[config.mk]
export PLATFORM = asap7
export DESIGN_NAME = sdram_init_monitor
export DESIGN_NICKNAME = d
export VERILOG_FILES = /design/src/rtl/sdram_init_monitor.sv
export SDC_FILE = /design/constraint.sdc
export NUM_CORES = 1
export LEC_CHECK = 0
export BUFFER_PORTS_ARGS = -buffer_cell BUFx2_ASAP7_75t_R
export CAP_MARGIN = 20
export CELL_PAD_IN_SITES_DETAIL_PLACEMENT = 1
export CELL_PAD_IN_SITES_GLOBAL_PLACEMENT = 1
export CORE_MARGIN = 1
export CORE_UTILIZATION = 46
export CORNER = BC
export DETAILED_ROUTE_END_ITERATION = 8
export GPL_TIMING_DRIVEN = 0
export PLACE_DENSITY = 0.94
export SKIP_CTS_REPAIR_TIMING = 1
export SLEW_MARGIN = 20
export SYNTH_ARGS = -nofsm -noshare
export SYNTH_HDL_FRONTEND = slang
export SYNTH_SLANG_ARGS = --single-unit
[constraint.sdc]
# times in ps, capacitances in fF
create_clock -name iclk -period 300 [get_ports iclk]
set_input_delay 60 -clock iclk [delete_from_list [all_inputs] [get_ports iclk]]
set_output_delay 60 -clock iclk [all_outputs]
set_load 1 [all_outputs]
[src/rtl/sdram_init_monitor.sv]
// sdram_init_monitor
// Watches the SDRAM command bus during power-up and checks the JEDEC-style
// initialisation sequence: power-up NOP time, PRECHARGE ALL, the AUTO REFRESH
// burst, LOAD MODE with a legal mode word, and the mode-register settle time.
//
// Ports
//   iclk, ireset      clock, asynchronous active-high reset
//   DRAM_CKE          clock enable; the bus is ignored while low
//   DRAM_CS_N .. _WE_N command strobes
//   DRAM_ADDR, DRAM_BA address and bank at command time
//   oready            init sequence accepted (held until reset)
//   oerr, oerr_code   sticky violation flag and code of the first violation
//   omode_reg         address word captured at LOAD MODE
//   orefresh_cnt      AUTO REFRESH commands accepted (saturates at 15)
//
// Error codes
//   1 command before power-up time   2 PRECHARGE without A10 (not ALL)
//   3 first REFRESH inside tRP       4 REFRESH/LOAD MODE inside tRC
//   5 out-of-order command           6 illegal mode word
//   7 command inside tMRD
module sdram_init_monitor #(
   parameter int unsigned T_POWERUP = 20000,
   parameter int unsigned T_RP      = 3,
   parameter int unsigned T_RC      = 9,
   parameter int unsigned T_MRD     = 2,
   parameter int unsigned N_REFRESH = 2
) (
   input  logic        iclk,
   input  logic        ireset,
   input  logic        DRAM_CKE,
   input  logic        DRAM_CS_N,
   input  logic        DRAM_RAS_N,
   input  logic        DRAM_CAS_N,
   input  logic        DRAM_WE_N,
   input  logic [12:0] DRAM_ADDR,
   input  logic [1:0]  DRAM_BA,
   output logic        oready,
   output logic        oerr,
   output logic [2:0]  oerr_code,
   output logic [12:0] omode_reg,
   output logic [3:0]  orefresh_cnt
);

   // Gap counter is wide enough for the power-up time, and never below 15 bits.
   localparam int unsigned PWR_W = $clog2(T_POWERUP + 1);
   localparam int unsigned GAP_W = (PWR_W > 15) ? PWR_W : 15;

   localparam logic [GAP_W-1:0] POWERUP_G = GAP_W'(T_POWERUP);
   localparam logic [GAP_W-1:0] RP_G      = GAP_W'(T_RP);
   localparam logic [GAP_W-1:0] RC_G      = GAP_W'(T_RC);
   localparam logic [GAP_W-1:0] MRD_G     = GAP_W'(T_MRD);
   localparam logic [3:0]       NREF_C    = 4'(N_REFRESH);

   typedef enum logic [2:0] {
      S_PWRUP, S_WAIT_PRE, S_REFRESH, S_MRD, S_READY, S_ERROR
   } state_t;

   typedef enum logic [2:0] {
      C_NOP, C_PRE, C_REF, C_LMR, C_OTHER
   } cmd_t;

   state_t           state;
   cmd_t             cmd;
   logic [GAP_W-1:0] gap;
   logic [GAP_W-1:0] gap_inc;
   logic             mode_bad;

   // Command decode from the strobes; a deselected chip is a NOP.
   always_comb begin
      cmd = C_OTHER;
      if (DRAM_CS_N) begin
         cmd = C_NOP;
      end else begin
         unique case ({DRAM_RAS_N, DRAM_CAS_N, DRAM_WE_N})
            3'b111:  cmd = C_NOP;
            3'b010:  cmd = C_PRE;
            3'b001:  cmd = C_REF;
            3'b000:  cmd = C_LMR;
            default: cmd = C_OTHER;
         endcase
      end
   end

   // Saturating increment of the NOP gap.
   always_comb begin
      gap_inc = gap;
      if (gap != {GAP_W{1'b1}}) gap_inc = gap + GAP_W'(1);
   end

   // Mode word must target BA=0, have a zero operating mode and CL of 2 or 3.
   always_comb begin
      mode_bad = (DRAM_BA != 2'b00) || (DRAM_ADDR[8:7] != 2'b00) ||
                 ((DRAM_ADDR[6:4] != 3'd2) && (DRAM_ADDR[6:4] != 3'd3));
   end

   // Sequence checker; nothing is decoded or counted while CKE is low.
   always_ff @(posedge iclk or posedge ireset) begin
      if (ireset) begin
         state        <= S_PWRUP;
         gap          <= '0;
         oready       <= 1'b0;
         oerr         <= 1'b0;
         oerr_code    <= 3'd0;
         omode_reg    <= 13'd0;
         orefresh_cnt <= 4'd0;
      end else if (DRAM_CKE) begin
         gap <= (cmd == C_NOP) ? gap_inc : '0;

         unique case (state)
            S_PWRUP: begin
               if (cmd != C_NOP) begin
                  state     <= S_ERROR;
                  oerr      <= 1'b1;
                  oerr_code <= 3'd1;
               end else if (gap_inc >= POWERUP_G) begin
                  state <= S_WAIT_PRE;
               end
            end

            S_WAIT_PRE: begin
               if (cmd == C_PRE) begin
                  if (DRAM_ADDR[10]) begin
                     state <= S_REFRESH;
                  end else begin
                     state     <= S_ERROR;
                     oerr      <= 1'b1;
                     oerr_code <= 3'd2;
                  end
               end else if (cmd != C_NOP) begin
                  state     <= S_ERROR;
                  oerr      <= 1'b1;
                  oerr_code <= 3'd5;
               end
            end

            S_REFRESH: begin
               unique case (cmd)
                  C_NOP: ;
                  // First refresh is timed from PRECHARGE, later ones from the previous refresh.
                  C_REF: begin
                     if ((orefresh_cnt == 4'd0) && (gap < RP_G)) begin
                        state     <= S_ERROR;
                        oerr      <= 1'b1;
                        oerr_code <= 3'd3;
                     end else if ((orefresh_cnt != 4'd0) && (gap < RC_G)) begin
                        state     <= S_ERROR;
                        oerr      <= 1'b1;
                        oerr_code <= 3'd4;
                     end else if (orefresh_cnt != 4'd15) begin
                        orefresh_cnt <= orefresh_cnt + 4'd1;
                     end
                  end
                  // Timing outranks ordering, which outranks the mode-word check.
                  C_LMR: begin
                     if (gap < RC_G) begin
                        state     <= S_ERROR;
                        oerr      <= 1'b1;
                        oerr_code <= 3'd4;
                     end else if (orefresh_cnt < NREF_C) begin
                        state     <= S_ERROR;
                        oerr      <= 1'b1;
                        oerr_code <= 3'd5;
                     end else if (mode_bad) begin
                        state     <= S_ERROR;
                        oerr      <= 1'b1;
                        oerr_code <= 3'd6;
                     end else begin
                        omode_reg <= DRAM_ADDR;
                        state     <= S_MRD;
                     end
                  end
                  default: begin
                     state     <= S_ERROR;
                     oerr      <= 1'b1;
                     oerr_code <= 3'd5;
                  end
               endcase
            end

            S_MRD: begin
               if (cmd != C_NOP) begin
                  state     <= S_ERROR;
                  oerr      <= 1'b1;
                  oerr_code <= 3'd7;
               end else if (gap_inc >= MRD_G) begin
                  state  <= S_READY;
                  oready <= 1'b1;
               end
            end

            // Terminal states: outputs hold until reset.
            S_READY: ;
            S_ERROR: ;
            default: state <= S_ERROR;
         endcase
      end
   end

endmodule

==> results.yml, run 1 <==
setup_path:
  regToRegSetupSlack_ps: 23
  cp_max_fo: 10
  r2r_cells: 8
  crit_arrival_ps: 304
  worstSetupEndpointType: "flip-flop"
  crit_start: "gap[3]$_DFFE_PP0P_"
  start_kind: "flip-flop"
  cp_cell_sequence: "OR5x2 -> BUFx6f -> NOR2x2 -> XNOR2x1 -> AND4x2 -> AO221x2 -> AO211x2 -> OA21x2"
  crit_slowest_cell: "DFFASRHQNx1"
  setup.worst_path.class: "flip-flop to flip-flop"
  rr_startpoint: "gap[3]$_DFFE_PP0P_"
  required_ps: 327
  r2r_end: "state[1]$_DFFE_PP0P_"
  cp_slowest_stage_delay_ps: 59
detailed_routing:
  dr_wl_m3_um: 404
  via_count: 2914
  wl_m2_um: 286
  top_layer_used: "M5"
  ant_nets: 0
  drcViolationCount: 0
  wl_um: 789
  first_pass_iters: 3
  vias_per_cell: 6.668
  wl_m4_um: 75
  dr.first_iter.drc_count: 99
  wire_per_inst_um: 1.805
grt:
  grt_first_pass_wirelength_um: 1292
  first_global_vias: 2841
  gr-usage-all-layers_pct: 7.846
  grt_max_degree: 13
  grt-ovfl-total: 0
die:
  fp.dieW_um: 11.20
  coreArea_um2: 81.31
  io_pins: 44
  die_y_um: 11.20
  dieArea_um2: 125.4
  start_util_pct: 47.88
  rows: 33
power:
  max-vdd-ir-drop_uv: 3209
  leakagePower_uw: 0.02553
  p_per_area_nw_per_um2: 9842
cts:
  cts.path.max_buffers: 2
  cts.sinks: 40
  root_buffer: "BUFx2"
  htree_levels: 2
  clk_latency_ps: 40
  clk_pin_slew_ps: 28
  numCtsBuffers: 5
  cts_tree: "done"
sta:
  rsz0062_at_grt: "false"
  fmax_mhz: 3616
  finalMaxSlewViolations: 0
  period_needed_ps: 276.5
  relSlewSlack_pct: 79.90
  fin_crit_sh_pct: 92.17
  tightest_slew_ps: 64.33
  finalSetupViolCount: 0
  tns_ps: 0
  fin_skew_ps: 3.987
  hold_slack_ps: 29.34
  hold_viol_final: 0
final_layout:
  largest_register_ffs: 15
  area_delta_synth_final_pct: 19.66
  num-fill-cells: 638
  diodes: 0
  drive_gt1_share_pct: 35.04
  nets: 392
job:
  maxCapViolations: 0
yosys:
  synth_seq_cells: 40
  yosys.area.top_type: "DFFASRHQNx1"
  synth_top_area_share_pct: 38.95
  async_reset_ff_share_pct: 100.0
  synth.top_cells.by_count: "DFFASRHQNx1, INVx1, OA21x2"
  yosysUniqueCellTypes: 44
  avgSynthCellArea_um2: 0.1380
  synth_seq_area_share_pct: 38.95
  syn_area_um2: 38.93
  synth_ff_type: "DFFASRHQNx1"
  ys_top_cells_by_area: "DFFASRHQNx1, OA21x2, INVx1"
  ys_warn_count: 1
  syn_inst: 282
placement:
  gp_congestion: 0.5947
  numPortBuffers: 39
  dpl.hpwl_um: 624.2
hold_path:
  hold_path.class: "primary input to asynchronous set/reset pin"
run_status:
  status: "completed"
cell usage in the layout (no fill, tap or decap), types with 3 or more instances in the layout:
master       Yosys  final
AND2x2           9      9
AND3x1           9      9
AND4x1           8      8
AO21x1          18     18
AO31x2           3      3
AOI21x1         10     10
BUFx2           12     57
BUFx3            4      4
BUFx6f           2      5
DFFASRHQNx1     40     40
INVx1           40     40
NAND2x1         19     19
NOR2x1           7      7
OA21x2          20     20
OA31x2           3      3
OAI21x1          5      5
OAI22x1          5      5
OR2x2            7      7
OR3x1           13     13
OR4x1           10     10
TIEHIx1          1     40
XNOR2x2          5      5
power breakdown:
part	switching [uW]	leakage, uW	total [uW]	internal [uW]
combinational	83.3	0.0204	156	73.1
sequential	8.78	0.00460	184	176
clock	66.4	0.000538	118	51.2
total	158	0.0255	458	300
worst max-delay path, delay by kind of cell (launching register included):
family                 cells  cell delay [ps]
AND/OR/NAND/NOR            3               97
XOR/XNOR                   1               20
AO/OA/AOI/OAI              3               62
flip-flops                 1               59
buffers and inverters      1               22
how the worst max path moves through the flow:
| stage | end | slack (ps) | cells after the start |
|---|---|---|---|
| 6_report | state[1]$_DFFE_PP0P_ | 23 | 8 |
| 5_1_grt | state[1]$_DFFE_PP0P_ | 18 | 8 |
| 4_1_cts | state[1]$_DFFE_PP0P_ | 25 | 8 |
| 3_5_place_dp | state[1]$_DFFE_PP0P_ | 29 | 8 |
| 3_3_place_gp | state[1]$_DFFE_PP0P_ | 32 | 8 |
| 2_1_floorplan | state[1]$_DFFE_PP0P_ | 43 | 9 |
cells by family after synthesis:
kind of cell / after synthesis / synth area share [%]
compound gates: 80 / 25.43
flops: 40 / 38.95
simple gates: 96 / 24.16
xor+xnor: 7 / 2.959
buf+inv: 58 / 8.390
other cells: 1 / 0.1124
stage by stage:
stage,instance area [um^2],power (uW),util (%),instances,setup slack (ps)
detailed placement,45.84,346.2,56.37,429,29.50
floorplan,40.63,314.0,-,321,42.51
finish,46.58,458.5,57.29,437,23.48
global placement,45.40,340.8,55.84,426,32.46
CTS,46.58,461.9,57.29,437,24.77
global route,46.58,473.6,57.29,437,18.06
routing by layer:
metal  vias to the layer above  GRT usage [%]
M7                           -              0
M4                          28          2.143
M1                        1109              -
M5                           0          1.753
M6                           0              0
M3                         172          16.86
M2                        1605          17.24
final cells by class:
class	instances	area (um^2)	area share [%]
multi-input cells	183	20.46	43.91
flip-flops and latches	40	15.16	32.55
repair buffers	42	3.281	7.042
well taps	66	1.925	4.131
inverters	40	1.750	3.756
tie cells	40	1.750	3.756
plain buffers	18	1.516	3.255
clock buffers	7	0.6707	1.440
clock inverters	1	0.07290	0.1565
(Power assumes the default switching activity.)
==> run 2: changes to the inputs <==
--- a/config.mk
+++ b/config.mk
@@ -15,7 +15,9 @@
 export DETAILED_ROUTE_END_ITERATION = 8
 export GPL_TIMING_DRIVEN = 0
 export PLACE_DENSITY = 0.94
+export RECOVER_POWER = 100
 export SKIP_CTS_REPAIR_TIMING = 1
+export SKIP_LAST_GASP = 1
 export SLEW_MARGIN = 20
 export SYNTH_ARGS = -nofsm -noshare
 export SYNTH_HDL_FRONTEND = slang
==> run 2 against run 1 <==
Wire length did not move. Sequential cell count did not move. Clock-buffer cell count did not move. Critical endpoint unchanged. Largest cell class unchanged. Critical path type unchanged. Non-clock buffer count did not move. Worst setup slack got worse by 2.5 ps. Clock skew barely moved. Sequential share of layout area rose by 0.19 points. Largest power group unchanged. Clock power barely moved. Via count rose by 0.27%.
==> results.yml, run 2 (synthesized netlist as in run 1, its figures left out) <==
detailed_routing:
  wire_per_inst_um: 1.805
  dr.first_iter.drc_count: 99
  vias_per_cell: 6.686
  wl_um: 789
  via_count: 2922
  first_pass_iters: 3
  ant_nets: 0
  drcViolationCount: 0
job:
  maxCapViolations: 0
setup_path:
  start_kind: "flip-flop"
  crit_arrival_ps: 306
  required_ps: 327
  cp_top_family: "simple AND/OR/NAND/NOR gates"
  cp_max_fo: 10
  crit_slowest_cell: "DFFASRHQNx1"
  worstSetupEndpointType: "flip-flop"
  cp_num_buf_inv: 1
  cp_cell_sequence: "OR5x1 -> BUFx6f -> NOR2x2 -> XNOR2x1 -> AND4x2 -> AO221x2 -> AO211x2 -> OA21x2"
  setup.worst_path.class: "flip-flop to flip-flop"
  cp_slowest_stage_delay_ps: 59
power:
  combPwrFrac_pct: 33.9
  max-vdd-ir-drop_uv: 3215
  seqPwrFrac_pct: 40.4
  clkPwrFrac_pct: 25.7
  swShare_pct: 34.59
  p_sw_uw: 158.0
  leakagePower_uw: 0.02507
  internal_power_uw: 298.8
  p_per_area_nw_per_um2: 9867
sta:
  tns_ps: 0
  period_needed_ps: 279.0
  hold_viol_final: 0
  rsz0062_at_grt: "false"
  finalSetupViolCount: 0
  fmax_mhz: 3584
  relSlewSlack_pct: 80.22
  fin_crit_sh_pct: 93.01
  tightest_slew_ps: 63.29
  fin_skew_ps: 3.987
  finalMaxSlewViolations: 0
cts:
  numCtsBuffers: 5
  cts.sinks: 40
  htree_levels: 2
  root_buffer: "BUFx2"
  cts.path.max_buffers: 2
  cts_tree: "done"
  clk_pin_slew_ps: 28
  clk_latency_ps: 40
placement:
  gp_congestion: 0.5947
  dpl.hpwl_um: 624.2
  dp_cells: 429
  numPortBuffers: 39
die:
  die_y_um: 11.20
  start_util_pct: 47.88
  dieArea_um2: 125.4
  rows: 33
  io_pins: 44
  coreArea_um2: 81.31
  fp.dieW_um: 11.20
final_layout:
  regArea_um2: 15.16
  fin_cells: 437
  num-fill-cells: 641
  diodes: 0
  final_util_pct: 56.95
  final_common_cell: "BUFx2"
  layout_common_cells: "BUFx2, INVx1, DFFASRHQNx1, TIEHIx1, OA21x2"
  multi_input_area_um2: 20.43
  largest_register_ffs: 15
  area_delta_synth_final_pct: 18.95
  nets: 392
  drive_gt1_share_pct: 34.50
run_status:
  status: "completed"
grt:
  grt-ovfl-total: 0
  grt_max_degree: 13
  gr-usage-all-layers_pct: 7.846
  first_global_vias: 2841
  grt_first_pass_wirelength_um: 1292
hold_path:
  hold_path.class: "primary input to asynchronous set/reset pin"
[run 2: changes by cell type in the layout (fill, tap and decap cells not counted)]
cell	previous run	this run
OR5x2	1	0
OR3x1	13	14
BUFx3	4	2
BUFx6f	5	2
BUFx2	57	62
OR5x1	1	2
OR3x2	1	0
[run 2: layout make-up]
cell class / instances / share of cell area [%]
repair buffers: 42 / 6.612
well taps: 66 / 4.156
clock buffers: 7 / 1.448
plain buffers: 18 / 3.212
tie cells: 40 / 3.778
inverters: 40 / 3.778
multi-input cells: 183 / 44.11
clock inverters: 1 / 0.1574
flip-flops and latches: 40 / 32.75
[run 2: power groups by stage]
stage	Sequential (uW)	Combinational, uW	Clock [uW]
floorplan	189	125	0
global placement	190	151	0
detailed placement	190	156	0
CTS	185	157	120
global route	186	162	125
finish	184	155	117
[run 2: per-stage QoR]
stage                     setup slack [ps]  hold WS [ps]  cell area, um^2  total power (uW)
after global placement               32.46         37.30            45.40             340.8
after floorplan                      42.51         35.90            40.63             314.0
after detailed placement             29.50         37.77            45.84             346.2
final                                20.97         28.23            46.31             456.9
after global routing                 13.62         27.52            46.31             472.2
after CTS                            24.77         28.59            46.58             461.9
[run 2: final timing paths]
path	startpoint	endpoint	slack, ps	cells after the start
worst max-delay path	gap[3]$_DFFE_PP0P_	state[1]$_DFFE_PP0P_	21	8
worst min-delay path	ireset	omode_reg[7]$_DFFE_PP0P_	28	2
worst max register to register	gap[3]$_DFFE_PP0P_	state[1]$_DFFE_PP0P_	21	8
worst min register to register	omode_reg[5]$_DFFE_PP0P_	omode_reg[5]$_DFFE_PP0P_	38	1
max in group asynchronous	ireset	oerr$_DFFE_PP0P_	155	5
min in group iclk	DRAM_ADDR[1]	omode_reg[1]$_DFFE_PP0P_	33	2
[run 2: routing by layer]
metal	track usage [%]	vias up	share of wire (%)	routed length [um]
M1	-	1109	-	-
M4	2.143	28	9.6	76
M2	17.24	1605	36	285
M6	0	0	0	0
M5	1.753	0	2.9	23
M3	16.86	180	51	404
M7	0	-	0	0
==> run 3: changes to the inputs <==
--- a/config.mk
+++ b/config.mk
@@ -13,6 +13,7 @@
 export CORE_UTILIZATION = 46
 export CORNER = BC
 export DETAILED_ROUTE_END_ITERATION = 8
+export GPL_ROUTABILITY_DRIVEN = 1
 export GPL_TIMING_DRIVEN = 0
 export PLACE_DENSITY = 0.94
 export RECOVER_POWER = 100
==> constraint.sdc (replaced) <==
# times in ps, capacitances in fF
create_clock -name iclk -period 300 [get_ports iclk]
set_input_delay 30 -clock iclk [delete_from_list [all_inputs] [get_ports iclk]]
set_output_delay 30 -clock iclk [all_outputs]
set_load 1 [all_outputs]
==> run 3 against run 2 <==
Critical path depth unchanged. Clock power about the same. Final cell count up 0.46%. First-iteration DRC count up 6.1%. Clock skew up 0.17 ps. Register-to-register slack about the same. Largest cell class unchanged.
==> results.yml, run 3 (synthesized netlist as in run 1, its figures left out) <==
setup_path:
  required_ps: 327
  crit_slowest_cell: "DFFASRHQNx1"
  cp_cell_sequence: "OR5x1 -> BUFx6f -> NOR2x2 -> XNOR2x1 -> AND4x2 -> AO221x2 -> AO211x2 -> OA21x2"
  worstSetupEndpointType: "flip-flop"
  cp_max_fo: 10
  crit_arrival_ps: 307
  cp_num_buf_inv: 1
  start_kind: "flip-flop"
  rr_startpoint: "gap[3]$_DFFE_PP0P_"
  setup.worst_path.class: "flip-flop to flip-flop"
  cp_top_family: "simple AND/OR/NAND/NOR gates"
  crit_start: "gap[3]$_DFFE_PP0P_"
  cp_slowest_stage_delay_ps: 60
die:
  die_y_um: 11.20
  rows: 33
  io_pins: 44
  dieArea_um2: 125.4
  coreArea_um2: 81.31
  fp.dieW_um: 11.20
  start_util_pct: 47.88
sta:
  period_needed_ps: 280.3
  tightest_slew_ps: 61.93
  hold_slack_ps: 2.567
  fin_skew_ps: 4.157
  finalSetupViolCount: 0
  hold_viol_final: 0
  relSlewSlack_pct: 80.65
  fmax_mhz: 3568
  fin_crit_sh_pct: 93.43
  worst_slack_ps: 19.72
  rsz0062_at_grt: "false"
  tns_ps: 0
  finalMaxSlewViolations: 0
placement:
  place_area_um2: 45.84
  pre_cts_slack_ps: 29.50
  numPortBuffers: 39
  dp_cells: 429
  dpl.hpwl_um: 624.2
  gp_congestion: 0.5947
cts:
  clk_pin_slew_ps: 28
  cts.sinks: 40
  numCtsBuffers: 5
  cts.path.max_buffers: 2
  htree_levels: 2
  cts_tree: "done"
  clk_latency_ps: 40
  root_buffer: "BUFx2"
final_layout:
  diodes: 0
  area_delta_synth_final_pct: 19.32
  fin_cells: 439
  largest_register_ffs: 15
  post-route-cell-area_um2: 46.45
  num-fill-cells: 643
  drive_gt1_share_pct: 34.85
  nets: 394
  final_common_cell: "BUFx2"
  layout_common_cells: "BUFx2, INVx1, DFFASRHQNx1, TIEHIx1, OA21x2"
detailed_routing:
  first_pass_iters: 3
  wire_per_inst_um: 1.806
  via_count: 2941
  dr.first_iter.drc_count: 105
  drcViolationCount: 0
  ant_nets: 0
  wl_um: 793
  vias_per_cell: 6.699
power:
  max-vdd-ir-drop_uv: 3217
  p_per_area_nw_per_um2: 9856
  leakagePower_uw: 0.02515
hold_path:
  min-delay-start: "DRAM_ADDR[3]"
  hold_path.class: "primary input to flip-flop"
grt:
  grt-ovfl-total: 0
  grt_max_degree: 13
  gr-usage-all-layers_pct: 7.846
  first_global_vias: 2841
  grt_first_pass_wirelength_um: 1292
run_status:
  status: "completed"
job:
  maxCapViolations: 0
## run 3: changes by cell type in the layout (fill, tap and decap cells not counted), sizes merged
cell and change:
BUF +2
## run 3: per-stage QoR
stage | power [uW] | util [%]
4_1_cts | 461.9 | 57.29
3_3_place_gp | 340.8 | 55.84
5_1_grt | 472.8 | 57.13
6_report | 457.8 | 57.13
2_1_floorplan | 314.0 | -
3_5_place_dp | 346.2 | 56.37
## run 3: metal layers
metal	track usage, %	routed length [um]
M3	16.86	406
M7	0	0
M6	0	0
M2	17.24	289
M4	2.143	74
M5	1.753	24
## run 3: cell type report
| type | count | area (um^2) | share of cell area [%] |
|---|---|---|---|
| repair buffers | 44 | 3.208 | 6.905 |
| plain buffers | 18 | 1.487 | 3.202 |
| inverters | 40 | 1.750 | 3.766 |
| well taps | 66 | 1.925 | 4.143 |
| tie cells | 40 | 1.750 | 3.766 |
| clock buffers | 7 | 0.6707 | 1.444 |
| clock inverters | 1 | 0.07290 | 0.1569 |
| multi-input cells | 183 | 20.43 | 43.97 |
| flip-flops and latches | 40 | 15.16 | 32.64 |
## run 3: worst register-to-register path, stage by stage, from the launching register on
cell and delay (ps):
DFFASRHQNx1 60, OR5x1 53, BUFx6f 26, NOR2x2 14, XNOR2x1 20, AND4x2 32
AO221x2 24, AO211x2 24, OA21x2 15
## run 3: final timing paths
kind / to / slack, ps / cells past startpoint
worst max-delay path: state[1]$_DFFE_PP0P_ / 20 / 8
worst min-delay path: omode_reg[3]$_DFFE_PP0P_ / 3 / 2
worst max register to register: state[1]$_DFFE_PP0P_ / 20 / 8
worst min register to register: omode_reg[5]$_DFFE_PP0P_ / 38 / 1
max in group asynchronous: oerr$_DFFE_PP0P_ / 173 / 6
min in group asynchronous: omode_reg[7]$_DFFE_PP0P_ / 10 / 3
## run 3: where the power goes
| group | switching (uW) | internal, uW | leakage (uW) |
|---|---|---|---|
| combinational | 83.3 | 72.4 | 0.0200 |
| sequential | 8.82 | 176 | 0.00460 |
| clock | 66.4 | 51.2 | 0.000538 |
